===== config.mk =====
export PLATFORM = asap7
export DESIGN_NAME = chan_interleave_mux
export DESIGN_NICKNAME = d
export VERILOG_FILES = /design/src/rtl/chan_interleave_mux_pkg.sv /design/src/rtl/chan_interleave_mux_rr_pick.sv /design/src/rtl/chan_interleave_mux.sv
export SDC_FILE = /design/constraint.sdc
export NUM_CORES = 1
export LEC_CHECK = 0
export BUFFER_PORTS_ARGS = -buffer_cell BUFx2_ASAP7_75t_R
export CAP_MARGIN = 20
export CORE_MARGIN = 1
export CORE_UTILIZATION = 40
export CORNER = WC
export DETAILED_ROUTE_END_ITERATION = 10
export GPL_ROUTABILITY_DRIVEN = 0
export PLACE_DENSITY_LB_ADDON = 0.3
export SETUP_SLACK_MARGIN = 40.0
export SYNTH_ARGS = -nofsm -noshare
export SYNTH_HDL_FRONTEND = slang
export SYNTH_SLANG_ARGS = --single-unit

===== constraint.sdc =====
# times in ps, capacitances in fF
create_clock -name clk -period 510 [get_ports clk]
set_input_delay 0 -clock clk [delete_from_list [all_inputs] [get_ports clk]]
set_output_delay 0 -clock clk [all_outputs]
set_load 0.5 [all_outputs]

===== src/rtl/chan_interleave_mux_pkg.sv =====
// Shared constants and channel-index helpers for the round-robin interleaver.
// Imported by the channel picker and the interleaver top.
package interleave_pkg;

    localparam int MODE_STRICT = 0;
    localparam int MODE_SKIP   = 1;

    localparam int DEF_DATA_W  = 8;
    localparam int DEF_NUM_CH  = 12;

    // Successor channel with an explicit wrap at num_ch, not at a power of two.
    function automatic int unsigned next_ch(input int unsigned idx, input int unsigned num_ch);
        if (idx >= num_ch - 1)
            return 0;
        return idx + 1;
    endfunction

endpackage


===== src/rtl/chan_interleave_mux_rr_pick.sv =====
// Combinational cyclic priority encoder: first requesting channel at or after
// base, wrapping from NUM_CH-1 back to 0.
module rr_pick
    import interleave_pkg::*;
#(
    parameter int NUM_CH = DEF_NUM_CH,
    parameter int SEL_W  = $clog2(NUM_CH)
) (
    input  logic [NUM_CH-1:0] req,
    input  logic [SEL_W-1:0]  base,
    output logic [SEL_W-1:0]  gnt_idx,
    output logic              gnt_any
);

    localparam int unsigned N = NUM_CH;

    always_comb begin
        int unsigned idx;
        gnt_idx = base;
        gnt_any = 1'b0;
        idx     = 0;
        for (int unsigned k = 0; k < N; k++) begin
            idx = 32'(base) + k;
            if (idx >= N)
                idx = idx - N;
            if (!gnt_any && req[idx[SEL_W-1:0]]) begin
                gnt_any = 1'b1;
                gnt_idx = idx[SEL_W-1:0];
            end
        end
    end

endmodule


===== src/rtl/chan_interleave_mux.sv =====
// Registered round-robin interleaver: NUM_CH valid/ready byte streams onto one
// output stream, driven by a self-sequencing channel pointer.
module chan_interleave_mux
    import interleave_pkg::*;
#(
    parameter int DATA_W = DEF_DATA_W,
    parameter int NUM_CH = DEF_NUM_CH,
    parameter int MODE   = MODE_STRICT,
    parameter int SEL_W  = $clog2(NUM_CH)
) (
    input  logic                     clk,
    input  logic                     rst,
    input  logic                     clr,
    input  logic                     en,
    input  logic [NUM_CH*DATA_W-1:0] in_data,
    input  logic [NUM_CH-1:0]        in_valid,
    output logic [NUM_CH-1:0]        in_ready,
    output logic [DATA_W-1:0]        out_data,
    output logic [SEL_W-1:0]         out_ch,
    output logic                     out_last,
    output logic                     out_valid,
    input  logic                     out_ready,
    output logic [SEL_W-1:0]         ptr
);

    logic [SEL_W-1:0]  ptr_q,       ptr_d;
    logic              out_valid_q, out_valid_d;
    logic [DATA_W-1:0] out_data_q,  out_data_d;
    logic [SEL_W-1:0]  out_ch_q,    out_ch_d;
    logic              out_last_q,  out_last_d;

    logic [SEL_W-1:0]  grant;
    logic              grant_any;
    logic              load;
    logic              xfer;
    logic [DATA_W-1:0] word;

    // rst gates load so in_ready stays low for the whole reset window.
    assign load = en & ~clr & ~rst & (~out_valid_q | out_ready);
    assign xfer = load & grant_any;

    if (MODE == MODE_SKIP) begin : g_skip
        rr_pick #(
            .NUM_CH (NUM_CH),
            .SEL_W  (SEL_W)
        ) u_pick (
            .req     (in_valid),
            .base    (ptr_q),
            .gnt_idx (grant),
            .gnt_any (grant_any)
        );
    end else begin : g_strict
        assign grant     = ptr_q;
        assign grant_any = in_valid[ptr_q];
    end

    // Equality-decoded mux: only the granted lane can reach the output word.
    always_comb begin
        word = '0;
        for (int unsigned c = 0; c < NUM_CH; c++) begin
            if (grant == SEL_W'(c))
                word = in_data[c*DATA_W +: DATA_W];
        end
    end

    always_comb begin
        in_ready = '0;
        for (int unsigned c = 0; c < NUM_CH; c++) begin
            in_ready[c] = load && (grant == SEL_W'(c));
        end
    end

    always_comb begin
        ptr_d       = ptr_q;
        out_valid_d = out_valid_q;
        out_data_d  = out_data_q;
        out_ch_d    = out_ch_q;
        out_last_d  = out_last_q;
        if (clr) begin
            ptr_d       = '0;
            out_valid_d = 1'b0;
            out_data_d  = '0;
            out_ch_d    = '0;
            out_last_d  = 1'b0;
        end else if (load) begin
            if (xfer) begin
                out_valid_d = 1'b1;
                out_data_d  = word;
                out_ch_d    = grant;
                out_last_d  = (32'(grant) == NUM_CH - 1);
                ptr_d       = SEL_W'(next_ch(32'(grant), NUM_CH));
            end else begin
                out_valid_d = 1'b0;
            end
        end else if (out_ready) begin
            // en=0 drain: the held word leaves on this handshake.
            out_valid_d = 1'b0;
        end
    end

    always_ff @(posedge clk or posedge rst) begin
        if (rst) begin
            ptr_q       <= '0;
            out_valid_q <= 1'b0;
            out_data_q  <= '0;
            out_ch_q    <= '0;
            out_last_q  <= 1'b0;
        end else begin
            ptr_q       <= ptr_d;
            out_valid_q <= out_valid_d;
            out_data_q  <= out_data_d;
            out_ch_q    <= out_ch_d;
            out_last_q  <= out_last_d;
        end
    end

    assign ptr       = ptr_q;
    assign out_valid = out_valid_q;
    assign out_data  = out_data_q;
    assign out_ch    = out_ch_q;
    assign out_last  = out_last_q;

endmodule

Word-level counts from Yosys, hierarchy flattened
Index checks and enable logic that the tools add are counted.
- shift-type cells: 0
- multipliers: 0
- reduce and logical (&&, ||, !) cells: 17
- div/mod/pow operators: 0
- $lt $le $gt $ge: 2
- bitwise gates (word level): 8
- muxes and demuxes: 35
- $add $sub $neg: 1
- equal/unequal tests: 11
- operators by type and width (operator ; count):
    2-to-1 mux 8 bit ; 15
    2-to-1 mux 4 bit ; 7
    equality test 4 x 3 -> 1 bit, second input constant ; 4
    equality test 4 bit, second input constant ; 4
    logical AND 1 bit ; 12
    2-to-1 mux 1 bit ; 12
    equality test 4 x 2 -> 1 bit, second input constant ; 2
    < comparator 4 x 5 -> 1 bit, second input constant ; 1
    adder 4 x 1 -> 4 bit, second input constant ; 1
    bitwise AND 1 bit ; 4
    binary-select mux 1 bit (select 4 bit) ; 1
    equality test 4 x 1 -> 1 bit, second input constant ; 1
    greater-or-equal comparator 4 bit, second input constant ; 1
    logical NOT 4 bit ; 1
    nonzero test 2 bit ; 2
    inverter 1 bit ; 3
    nonzero test 3 bit ; 1
    AND reduction 2 bit ; 1
    OR 1 bit ; 1
- word-level logic and storage cells: 79
- memories kept: 0
- bits in latches: 0
- bits in registers: 18
- input port bits: 113
- bits in read-only memories: 0
- memory bits (writable): 0

Logic depth before layout (Yosys ltp)
Gate-level depths: netlist of the first run.
- word-level depth: 16
- depth in mapped cells: 9
- gate-level depth less buffers: 6

Worst setup path after synthesis of the first run
Ideal clock, no wire load.
- path type: reg-to-reg
- start point: reg ptr_q[1] (netlist: ptr[1])
- end point: reg out_data_q[2] (netlist: out_data[2])
- setup slack: 59.8 ps
- path buffers: 2
- stages on the path, launching flop included: 9
- arrival time: 416.2 ps
- required time: 476.0 ps
- cells stage by stage: DFFASRHQNx1 BUFx3 AND2x2 OA211x2 OR3x1 OA31x2 BUFx3 NAND2x1 OA22x2
- longest elaborated chain between the ends: 16
- elaborated cells between the ends (all ways): 32
- RTL lines (element ; RTL line ; source):
    from (decl) ; chan_interleave_mux.sv:26 ; logic [SEL_W-1:0] ptr_q, ptr_d;
    from (signal assigned) ; chan_interleave_mux.sv:109 ; ptr_q <= ptr_d;
    logical NOT 4 bit ; chan_interleave_mux.sv:61 ; if (grant == SEL_W'(c))
    2-to-1 mux 8 bit (12 in a row) ; chan_interleave_mux.sv:61 ;
    2-to-1 mux 8 bit ; chan_interleave_mux.sv:86 ; if (xfer) begin
    2-to-1 mux 8 bit ; chan_interleave_mux.sv:85 ; end else if (load) begin
    2-to-1 mux 8 bit ; chan_interleave_mux.sv:79 ; if (clr) begin
    to (signal assigned) ; chan_interleave_mux.sv:111 ; out_data_q <= out_data_d;
    to (decl) ; chan_interleave_mux.sv:28 ; logic [DATA_W-1:0] out_data_q, out_data_d;
Several ways; a longest one is shown, not always the timed one. The select of a mux whose other input is x is not followed.
A chain may end at the register's enable or synchronous reset.

Final worst setup path of the first run
- start point: reg ptr_q[2] (netlist: ptr[2])
- end point: out in_ready[11]
- longest elaborated chain between the ends: 2
- RTL lines (element ; RTL line ; source):
    equality test 4 bit ; chan_interleave_mux.sv:69 ; in_ready[c] = load && (grant == SEL_W'(c));
    logical AND 1 bit ; chan_interleave_mux.sv:69 ;
    to (decl) ; chan_interleave_mux.sv:17 ; output logic [NUM_CH-1:0] in_ready,
No other way between the ends.

==> summary by stage, run 1 <==
Run status
The flow ran to the end, and the final reports show no timing, DRC or antenna violations.

Cells and area
In the final design database the tool counted 584 nets. After the flow finishes, the layout carries non-filler instances totaling 535. The layout overhead on the synthesized area is 50.8%. The number of antenna diodes is 0. The share of post-route cells with drive strength above 1 is 60.6%.

Route
The highest layer used for signal routing is M5. For this run, design rule violations remaining after detail routing come to 0. Wire segments on M3 add up to 548 um in the final route.

The mean number of vias per cell is 7.11. In the final routing, the length of wire on M2 measures 386 um. Wire segments on M4 add up to 191 um in the final route. In this run, the number of DRC markers left after iteration 0 of detailed routing was 125. The detailed-route via count is 3802.

The count of nets left with antenna violations once routing finished came out at 0. Dividing the detail-routed wire length by the instance count gives 2.22 um. The wire length after detailed routing is 1.19 mm.

Before antenna repair, the detailed router went through 4 iterations.

Die
From bottom edge to top edge, the die measures 11.0 um. 143 I/O pins were placed. The die area is 121 um2. The area of the core region is 79.9 um2.

After floorplanning, the core was divided into 33 placement rows. The initial utilization of the core area, before any placement, comes to 40.7%. Measured along the x axis, the die boundary spans 11.0 um.

Power
The switching power summed over all nets is 24.4 uW. The worst-case IR drop observed on VDD is 0.510 mV. Per report_power, the combinational group accounts for 50.3% of the total. Net switching is 33.8% of the power. In this run, the clock network consumes 20.8% of the power. The overall power after layout is 72.1 uW. The analysis attributes to cell leakage a power of 0.670 uW. The sequential share of power is 28.9%. Power spread over the standard cell area amounts to 1470 nW/um2.

The internal power is 47.1 uW.

Worst setup path
Walking the worst path, the cells encountered are INVx3 > BUFx4f > OR3x2 > NOR2x2 > BUFx2 > AND2x2 > BUFx2. The endpoint kind of the worst setup timing path is an output pin. The cell with the most instances on the worst path is BUFx2_ASAP7_75t_R. In this design, the stage delay of the slowest critical-path cell is 128 ps. Tracing the worst setup path back leads to its startpoint at ptr[2]$_DFFE_PP0P_. In this run the critical register-to-register path is launched from ptr[1]$_DFFE_PP0P_. The number of buffers and inverters on the critical path is 4. On the critical path, the stage with the largest delay is an instance of DFFASRHQNx1_ASAP7_75t_R. The worst setup path is launched from a register. The critical path in this run is classified as reg2out. The cell class contributing the biggest share of worst-path delay is buffers and inverters.

The maximum fanout count along the critical path is 12. The required time of the worst setup path is 510 ps. The critical path data arrival time is 479 ps.

CTS
The number of sinks handled by clock tree synthesis is 18. The TritonCTS clock tree is done. The cell at the root of the clock tree is BUFx2_ASAP7_75t_R. CTS built an H-tree with a depth of 1. The longest clock path from root to sink contains 2 buffers. The clock transition at the register clock pins on the worst setup and hold paths after CTS is 50 ps. The later pin in the worst-skew pair is clocked with a latency of 67 ps. In this run, CTS created clock tree buffers numbering 3.

Yosys
In the post-synthesis netlist, the cell with the most instances is AND2x2_ASAP7_75t_R. Summed over all instances, the cell type with the most area after synthesis is DFFASRHQNx1_ASAP7_75t_R. Yosys attributes the largest share of cell area to DFFASRHQNx1_ASAP7_75t_R, AND2x2_ASAP7_75t_R, AO21x1_ASAP7_75t_R. The number of storage elements in the synthesis netlist is 18. In the synthesized netlist the dominant register cell turns out to be DFFASRHQNx1_ASAP7_75t_R. The portion of the post-synthesis area used by sequential elements is 21.0%. Dividing the synthesized area by the synthesized cell count gives 0.113 um2. The async set-reset flop share out of synthesis is 100%. The synthesized netlist occupies a cell area of 32.5 um2.

Synthesis produced 287 cells. The post-synthesis cell type count is 31. For this run, the number of Yosys warnings is 1. The commonest cells after synthesis are AND2x2_ASAP7_75t_R, AO21x1_ASAP7_75t_R, INVx1_ASAP7_75t_R. The portion of synthesized cell area occupied by the leading cell type is 21.0%.

STA
The final clock period utilization by the worst path is 93.9%. Setup repair after global routing could not meet its margin everywhere. At the pin with the least slew margin, the transition time is 251 ps. The summed negative setup slack over all endpoints is 0 ps.

The fmax is 2.09 GHz. The worst clock skew on the final layout is 6.33 ps. The remaining max-slew budget at the tightest pin is 21.5%. The total count of hold-check failures in the final report is 0.

The clock period minus final worst setup slack is 479 ps. The number of max-slew violations in the final report was 0. The count of endpoints failing setup in the final report is 0.

Worst hold path
The worst hold-check path type is in2reg. The critical hold path startpoint is out_ready.

Global route
The via count of the first global-routing pass is 3618. Global routing used 11.3% of the available tracks across all layers. Entering global routing, the biggest net connects 32 pins. The global-route wire length before repair is 1.76 mm. The total overflow left after global routing is 0.

Place
The placed instance count is 499. During placement, the flow inserted port buffers numbering 142. The half-perimeter wire length of the detailed placement result is 879 um.

Job
Across the run, the number of max-cap violations was 0.
-- through the flow --
step / hold WS, ps / util, % / instance area [um2] / worst slack, ps
CTS: 1.16 / 59.7 / 47.7 / 37.9
floorplan: 18.0 / - / 33.2 / 59.8
detailed placement: 50.0 / 55.8 / 44.5 / 15.5
global placement: 48.6 / 55.8 / 44.5 / 23.3
global route: 0.910 / 61.3 / 49.0 / 22.7
finish: 0.324 / 61.3 / 49.0 / 31.1
-- worst register-to-register path, stage by stage (launching register included) --
cell and delay [ps]:
DFFASRHQNx1_ASAP7_75t_R 120, BUFx3_ASAP7_75t_R 47, AND2x2_ASAP7_75t_R 33, OA211x2_ASAP7_75t_R 58, OR3x1_ASAP7_75t_R 56, OA31x2_ASAP7_75t_R 55, BUFx3_ASAP7_75t_R 39, AO21x1_ASAP7_75t_R 33
OA21x2_ASAP7_75t_R 35
-- area by class of cell --
class / instances / area (um2)
fillers: 450 / 30.9
repair buffers: 187 / 14.8
tie cells: 18 / 0.787
clock buffers: 3 / 0.219
flip-flops and latches: 18 / 6.82
inverters: 26 / 1.24
multi-input cells: 217 / 23.2
well taps: 66 / 1.92
-- final timing paths --
check,to,cells past startpoint,slack [ps]
worst max-delay path,in_ready[11],7,31
worst min-delay path,out_valid$_DFFE_PP0P_,4,0.3
min in group asynchronous,ptr[2]$_DFFE_PP0P_,3,17
worst min register to register,out_ch[0]$_DFFE_PP0P_,1,84
max in group asynchronous,out_data[4]$_DFFE_PP0P_,3,437
worst max register to register,out_data[1]$_DFFE_PP0P_,8,31
-- placed cells by master, fill, tap and decap left out, drive strengths merged --
cell,count
OR2,5
AO221,12
AO32,13
AO22,7
AO33,3
AO21,36
OA31,2
AND2,39
AO31,2
NAND2,8
OA21,17
OAI21,2
NOR2,5
OR5,1
AND5,1
OA211,12
NOR3,4
OR3,9
TIEHI,18
OR4,2
AND3,23
DFFASRHQN,18
INV,26
OA22,3
AND4,8
OA222,3
BUF,190
-- what timing repair did --
action,4_1_cts,5_1_grt
hold buffers,7,1
hold endpoints to repair,23,1
endpoints found under the setup margin,11,15
setup buffers,17,5
cloned,2,1
pin swaps,6,6
gates resized for setup,20,13
-- state kept, by name, summed over array words and instances, names as in the netlist --
| name | flops |
|---|---|
| ptr | 4 |
| out_data | 8 |
| out_ch | 4 |
| out_valid | 1 |
| out_last | 1 |
-- layer usage --
layer  vias up  track usage, %
M7           -               0
M6           0               0
M5           0            3.74
M4          73            4.66
M3         391            21.8
M2        1915            24.9
M1        1423               -
-- power by group through the flow --
stage | combinational, uW | clock [uW] | sequential (uW)
after floorplan | 17.7 | 0 | 21.5
after global placement | 32.1 | 0 | 21.5
after detailed placement | 32.3 | 0 | 21.5
after CTS | 34.9 | 14.5 | 20.9
after global routing | 37.7 | 15.5 | 20.9
final | 36.3 | 15.0 | 20.8
-- kinds of logic (layout without fill, tap and decap cells) --
family	Yosys count	after routing	synth area share [%]
other	1	18	0.135
flip-flops	18	18	21.0
AND/OR/NAND/NOR	105	105	29.8
buffers and inverters	53	216	10.4
AO/OA/AOI/OAI	110	112	38.7
No activity file was read; power rests on OpenSTA's default activity.
==> inputs of run 2 (changes only) <==
--- a/config.mk
+++ b/config.mk
@@ -12,7 +12,7 @@
 export CORNER = WC
 export DETAILED_ROUTE_END_ITERATION = 10
 export GPL_ROUTABILITY_DRIVEN = 0
-export PLACE_DENSITY_LB_ADDON = 0.3
+export PLACE_DENSITY = 0.71
 export SETUP_SLACK_MARGIN = 40.0
 export SYNTH_ARGS = -nofsm -noshare
 export SYNTH_HDL_FRONTEND = slang
==> constraint.sdc (replaced) <==
# times in ps, capacitances in fF
create_clock -name clk -period 510 [get_ports clk]
set_input_delay 0 -clock clk [delete_from_list [all_inputs] [get_ports clk]]
set_output_delay 0 -clock clk [all_outputs]
set_load 5 [all_outputs]
==> run 2 against run 1 <==
  * Sequential share of layout area rose by 0.27 points
  * Combinational power rose by 2%
  * Critical path depth grew 1
  * Largest power group unchanged
  * Wire length is 3.6% lower
  * Non-clock buffer count did not move
  * First-iteration DRC count increased by 2.4%
  * Setup slack improved by 7.7 ps
  * Critical path type is now reg2reg
  * Sequential cell count stayed put
  * Sequential power is essentially flat
  * Cell count shrank 0.19%
  * Via count increased by 0.26%
  * Critical endpoint is now out_data[0]$_DFFE_PP0P_
  * Power increased by 8.4%
==> summary by stage, run 2 (synthesized netlist as in run 1, its figures left out) <==
Cells and area
Leaving out fill and tap cells, the most frequent cells in the layout are BUFx2_ASAP7_75t_R, AND2x2_ASAP7_75t_R, AO21x1_ASAP7_75t_R. The number of antenna diodes is 0 (unchanged). The core occupancy in the finished layout is 60.1% (-1.2 points). The share of post-route cells with drive strength above 1 is 60.3% (-0.30 points). The layout overhead on the synthesized area is 47.9%.

The flip-flop count of the largest register after layout is 8 (unchanged). The library cell used most frequently in the layout, excluding fill and tap cells, is BUFx2_ASAP7_75t_R. The final net count came to 582 (-0.34%).

Die
The area of the core region is 79.9 um2 (unchanged). The count of pins on the block boundary is 143 (unchanged). The die extent in x came to 11.0 um (unchanged).

The initial cell density of the core is 40.7% (unchanged). The die area was 121 um2 (unchanged). The die outline height came to 11.0 um (unchanged). The placement row count is 33 (unchanged).

Place
The half-perimeter wire length of the detailed placement result is 883 um (+0.39%). The count of buffers from port buffering is 142 (unchanged).

Worst hold path
The worst hold-check path type is in2reg. The number of cells on the worst hold path was 3 (-1).

Job
The total of max-cap violations is 0 (unchanged).

STA
The summed negative setup slack over all endpoints is 0 ps (unchanged). The worst hold slack is 2.91 ps (+2.59 ps). The number of max-slew violations in the final report is 0 (unchanged). The slew of the pin with the lowest slew margin is 242 ps (-9.38 ps). The clock period minus final worst setup slack is 471 ps (-7.65 ps). The total count of hold-check failures in the final report is 0 (unchanged). Setup repair after global routing could not meet its margin everywhere. The fmax came to 2.12 GHz (+1.6%). The final clock period utilization by the worst path is 92.4% (-1.5 points). The remaining max-slew budget at the tightest pin is 24.4% (+2.9 points).

The count of endpoints failing setup in the final report is 0 (unchanged). The worst clock skew on the final layout is 6.18 ps (-0.148 ps).

Worst setup path
The maximum fanout count along the critical path is 7 (-5). The required time of the worst setup path is 576 ps (+66 ps). The worst setup path is captured at a register. The critical path data arrival time came to 538 ps (+59 ps). The path depth of the worst reg2reg path came to 8 (unchanged).

The critical setup path kind is reg2reg. STA classifies the critical path startpoint as a register.

Route
The length of routed wiring on M2 is 378 um (-2.1%). The wire length after detailed routing is 1.15 mm (-3.6%). The number of violations reported at the end of detailed-routing iteration 0 was 128 (+2.4%). The length of the first detailed-routing pass in iterations came to 4 (unchanged). The count of nets left with antenna violations after detail routing was 0 (unchanged).

The M4 wirelength from detailed routing is 178 um (-6.8%). The detailed-route via count is 3812 (+0.26%). The routed wire length per instance is 2.15 um (-3.4%). The post-route DRC violation count came to 0 (unchanged). The total M3 wirelength after detailed routing is 526 um (-4.0%).

The mean number of vias per cell came to 7.14 (+0.45%).

CTS
The clock transition at the register clock pins on the worst setup and hold paths after CTS is 50 ps (about the same). The number of clock buffers inserted by TritonCTS is 3 (unchanged). The number of sinks handled by clock tree synthesis is 18 (unchanged).

The worst-skew pair later-pin latency came to 68 ps (about the same). The number of H-tree levels came to 1 (unchanged). The cell at the root of the clock tree is BUFx2_ASAP7_75t_R. TritonCTS built the clock tree. The buffer levels on the longest clock path came to 2 (unchanged).

Global route
The via count of the first global-routing pass is 3678 (+1.7%). The leftover overflow at the end of global routing is 0 (unchanged). The global-route wire length before repair is 1.76 mm (about the same). The total global routing track utilization came to 11.2% (-0.10 points). The maximum number of pins on one net before global-route repair is 32 (unchanged).

Power
The peak supply drop was 0.530 mV (+3.9%). The areal power density over the cells is 1630 nW/um2 (+11%). The leakage power total is 0.642 uW (-4.2%).

Run status
The flow ran to the end, and the final reports show no timing, DRC or antenna violations.
## run 2: final timing paths
path | start | endpoint | slack [ps]
worst max-delay path | ptr[2]$_DFFE_PP0P_ | out_data[0]$_DFFE_PP0P_ | 39
min in group asynchronous | rst | ptr[2]$_DFFE_PP0P_ | 14
worst min-delay path | in_data[80] | out_data[0]$_DFFE_PP0P_ | 3
max in group asynchronous | rst | out_data[0]$_DFFE_PP0P_ | 443
worst max register to register | ptr[2]$_DFFE_PP0P_ | out_data[0]$_DFFE_PP0P_ | 39
worst min register to register | out_ch[0]$_DFFE_PP0P_ | out_ch[0]$_DFFE_PP0P_ | 84
## run 2: per-layer routing
| layer | vias up | part of all wire (%) | global-route usage, % |
|---|---|---|---|
| M4 | 78 | 16 | 4.40 |
| M3 | 369 | 46 | 22.1 |
| M7 | - | 0 | 0 |
| M1 | 1414 | - | - |
| M6 | 0 | 0 | 0 |
| M2 | 1951 | 33 | 24.5 |
| M5 | 0 | 5.4 | 3.54 |
## run 2: final cells by class
type | count | area (um2)
multi-input cells | 215 | 22.5
flip-flops and latches | 18 | 6.82
clock buffers | 4 | 0.394
inverters | 26 | 1.22
repair buffers | 187 | 14.3
well taps | 66 | 1.92
tie cells | 18 | 0.787
fillers | 492 | 31.8
## run 2: what timing repair did
action	CTS	global route
endpoints found under the hold margin	24	1
hold buffers	9	1
setup endpoints to repair	10	10
pin swaps	1	4
gates resized for setup	5	13
cloned	4	0
setup buffers	12	4
## run 2: metrics by stage
step / power (uW) / std cells / instance area [um2] / setup slack (ps)
after floorplan: 41.2 / 304 / 33.2 / 59.0
after global placement: 55.5 / 500 / 44.6 / 16.5
after detailed placement: 55.7 / 500 / 44.6 / 6.49
after CTS: 77.4 / 529 / 47.2 / 41.5
after global routing: 80.5 / 534 / 48.0 / 32.7
final: 78.1 / 534 / 48.0 / 38.8
## run 2: power by group
| part | leakage, uW | internal [uW] | switching [uW] | total, uW |
|---|---|---|---|---|
| Combinational | 0.602 | 21.2 | 15.3 | 37.0 |
| Clock | 0.00613 | 9.88 | 10.4 | 20.3 |
| Sequential | 0.0341 | 20.4 | 0.324 | 20.8 |
| Total | 0.642 | 51.5 | 26.0 | 78.1 |
## run 2: critical path: stages (launching register included)
cell	delay, ps
DFFASRHQNx1_ASAP7_75t_R	119
BUFx3_ASAP7_75t_R	42
BUFx2_ASAP7_75t_R	37
OA211x2_ASAP7_75t_R	63
OA21x2_ASAP7_75t_R	42
OA31x2_ASAP7_75t_R	54
BUFx6f_ASAP7_75t_R	37
AO21x1_ASAP7_75t_R	36
OA21x2_ASAP7_75t_R	37
==> inputs of run 3 (changes only) <==
--- a/config.mk
+++ b/config.mk
@@ -12,6 +12,7 @@
 export CORNER = WC
 export DETAILED_ROUTE_END_ITERATION = 10
 export GPL_ROUTABILITY_DRIVEN = 0
+export GPL_TIMING_DRIVEN = 0
 export PLACE_DENSITY = 0.71
 export SETUP_SLACK_MARGIN = 40.0
 export SYNTH_ARGS = -nofsm -noshare
==> run 3 against run 2 <==
  * Maximum frequency is 0.49% higher
  * Non-clock buffer count is 2 higher
  * Clock power is 2% lower
  * Count of clock-buffer cells in the layout stayed put
  * Global-route usage is 0.11 points higher
  * Highest routed layer unchanged
  * Register-to-register slack better by 2 ps
  * Sequential cell count stayed put
  * Worst hold slack better by 4.0 ps
  * Clock skew hardly changed
  * Via count is 1.7% lower
  * Critical endpoint is now out_data[5]$_DFFE_PP0P_
  * First-iteration DRC count is 5.5% lower
==> summary by stage, run 3 (synthesized netlist as in run 1, its figures left out) <==
Power
The power share of the combinational group is 47.7% (+0.3 points). The leakage power total is 0.676 uW (+5.4%). The switching power summed over all nets was 25.4 uW (-2.4%).

The fraction of power consumed by the clock network is 25.5% (-0.5 points). The peak supply drop is 0.705 mV (+33%). The internal power is 51.6 uW (+0.15%).

The sequential share of power is 26.8% (+0.2 points). The areal power density over the cells is 1590 nW/um2 (-2.2%). The switching power as a share of total power came to 32.7% (-0.59 points).

Place
The half-perimeter wire length of the detailed placement result is 944 um (+7.0%). The post-placement worst setup slack is 19.4 ps (+12.9 ps). The cell area after placement is 45.5 um2 (+2.0%). The count of buffers from port buffering is 142 (unchanged).

STA
The slew of the pin with the lowest slew margin came to 234 ps (-7.69 ps). The count of endpoints failing setup in the final report was 0 (unchanged). The final critical-path setup slack is 41.1 ps (+2.31 ps). The number of max-slew violations in the final report was 0 (unchanged). The clock period minus final worst setup slack is 469 ps (-2.31 ps). The worst clock skew on the final layout came to 6.20 ps (+0.0169 ps). The total count of hold-check failures in the final report is 0 (unchanged).

The remaining max-slew budget at the tightest pin came to 26.8% (+2.4 points). The final clock period utilization by the worst path was 91.9% (-0.45 points). Setup repair after global routing could not meet its margin everywhere. The fmax is 2.13 GHz (+0.49%).

The summed negative setup slack over all endpoints came to 0 ps (unchanged).

Route
The detailed-route via count was 3747 (-1.7%). The routed wire length per instance came to 2.16 um (+0.84%). The count of nets left with antenna violations after detail routing is 0 (unchanged). The length of the first detailed-routing pass in iterations came to 4 (unchanged). The mean number of vias per cell is 6.99 (-2.1%). The number of violations reported at the end of detailed-routing iteration 0 is 121 (-5.5%). The wire length after detailed routing was 1.16 mm (+1.2%). The post-route DRC violation count came to 0 (unchanged).

Worst setup path
The endpoint kind of the worst setup timing path is a register. The count of buffering cells on the critical path with inverters included is 3 (unchanged). The setup path with the least slack is of type reg2reg. The required time of the worst setup path is 581 ps (+4 ps). Traced cell by cell, the critical path runs through BUFx6f > INVx3 > OR5x1 > OR3x1 > OA31x2 > AO221x1 > OA211x2 > BUFx6f. The path depth of the worst reg2reg path came to 8 (unchanged). The worst-path cell with the longest stage delay is DFFASRHQNx1_ASAP7_75t_R.

The highest cell delay on the worst timing path is 99 ps (-21 ps). The number of stages on the worst setup path is 8 (unchanged). Tracing the worst setup path back leads to its startpoint at ptr[2]$_DFFE_PP0P_. The setup slack of the most critical reg-to-reg path is 41 ps (+2 ps). In this run the critical register-to-register path is launched from ptr[2]$_DFFE_PP0P_. The launching element type of the critical path is a register. The maximum fanout count along the critical path is 8 (+1). The endpoint of the worst-slack reg-to-reg timing path is out_data[5]$_DFFE_PP0P_.

The critical path data arrival time is 540 ps (+2 ps). Grouping stages by cell kind, the critical path spends the most delay in compound AO/OA/AOI/OAI gates. Counting stages on the worst path, the most repeated cell is BUFx6f_ASAP7_75t_R.

Following the worst setup path forward leads to its endpoint at out_data[5]$_DFFE_PP0P_.

Cells and area
From synthesis to final layout, the design area changed by 50.2%. The flip-flop count of the largest register after layout is 8 (unchanged). The final net count is 584 (+0.34%). The commonest non-fill, non-tap cell in the layout is BUFx2_ASAP7_75t_R. In the layout the commonest cells are BUFx2_ASAP7_75t_R, AO21x1_ASAP7_75t_R, AND2x2_ASAP7_75t_R.

The final instance area is 48.8 um2 (+1.5%). The number of antenna diodes came to 0 (unchanged). The share of post-route cells with drive strength above 1 came to 60.6% (+0.38 points).

CTS
TritonCTS built the clock tree. The clock transition at the register clock pins on the worst setup and hold paths after CTS was 49 ps (about the same). The number of H-tree levels was 1 (unchanged). The number of sinks handled by clock tree synthesis was 18 (unchanged). The buffer levels on the longest clock path was 2 (unchanged). The tree is rooted in a BUFx2_ASAP7_75t_R.

The worst-skew pair later-pin latency came to 66 ps (-3 ps). The number of clock buffers inserted by TritonCTS is 3 (unchanged).

Die
The die outline height was 11.0 um (unchanged). The count of pins on the block boundary is 143 (unchanged). The die extent in x is 11.0 um (unchanged). The initial cell density of the core came to 40.7% (unchanged). The placement row count is 33 (unchanged). The die area is 121 um2 (unchanged). The area of the core region is 79.9 um2 (unchanged).

Job
The total of max-cap violations came to 0 (unchanged).

Global route
The via count of the first global-routing pass is 3630 (-1.3%). The total global routing track utilization is 11.3% (+0.11 points). The leftover overflow at the end of global routing is 0 (unchanged). The global-route wire length before repair is 1.76 mm (-0.23%). The maximum number of pins on one net before global-route repair came to 19 (-41%).

Run status
The flow ran to the end, and the final reports show no timing, DRC or antenna violations.

Worst hold path
The startpoint identified for the worst hold timing path is out_ready. The worst hold-check path type is in2reg.
## run 3: cell types whose count changed in the layout (fill, tap and decap cells not counted), sizes merged
cell,previous run,this run
BUF,191,193
## run 3: area by class of cell
type                            count  area (um2)
Fill cell                         497        31.1
Multi-Input combinational cell    215        22.8
Timing Repair Buffer              162        12.0
Sequential cell                    18        6.82
Buffer                             27        2.84
Tap cell                           66        1.92
Inverter                           26        1.21
Tie cell                           18       0.787
Clock buffer                        4       0.394
## run 3: metal layers
layer  vias up  routed length, um  global-route usage, %
M7           -                  0                      0
M4          73                170                   4.56
M2        1910                386                   23.3
M6           0                  0                      0
M1        1418                  -                      -
M5           0                 64                   3.50
M3         346                539                   23.5
## run 3: how the worst min path moves through the flow
stage                              endpoint  slack, ps  cells after the start
floorplan             out_ch[3]$_DFFE_PP0P_         18                      2
finish                out_valid$_DFFE_PP0P_          7                      4
global route        out_data[1]$_DFFE_PP0P_          5                      3
detailed placement    out_ch[3]$_DFFE_PP0P_         50                      3
CTS                   out_valid$_DFFE_PP0P_          5                      4
global placement      out_ch[3]$_DFFE_PP0P_         48                      3
## run 3: what timing repair did
item                       4_1_cts  5_1_grt
resized for setup               18       23
gates cloned                     1        0
setup buffers                    8        4
hold endpoints to repair        23        0
pin swaps                        0        8
setup endpoints to repair       11       11
hold buffers                     7        0
## run 3: worst reg2reg max path, stage delays in order, from the launching register on
cell,delay [ps]
DFFASRHQNx1_ASAP7_75t_R,99
BUFx6f_ASAP7_75t_R,38
INVx3_ASAP7_75t_R,23
OR5x1_ASAP7_75t_R,80
OR3x1_ASAP7_75t_R,49
OA31x2_ASAP7_75t_R,52
AO221x1_ASAP7_75t_R,49
OA211x2_ASAP7_75t_R,58
BUFx6f_ASAP7_75t_R,27
## run 3: power groups by stage
stage          Combinational [uW]  Sequential (uW)  Clock (uW)
5_1_grt                      38.6             20.9        20.5
3_3_place_gp                 34.5             21.5           0
2_1_floorplan                19.7             21.5           0
3_5_place_dp                 34.7             21.5           0
4_1_cts                      36.4             20.8        19.9
6_report                     37.0             20.8        19.8
## run 3: metrics by stage
stage | std cells | hold WS (ps) | utilization, % | total power, uW
after global routing | 536 | 5.01 | 61.1 | 79.9
after CTS | 532 | 4.75 | 59.7 | 77.2
after detailed placement | 512 | 49.8 | 57.0 | 56.3
after global placement | 512 | 48.4 | 57.0 | 56.0
after floorplan | 304 | 18.0 | - | 41.2
final | 536 | 6.90 | 61.1 | 77.6
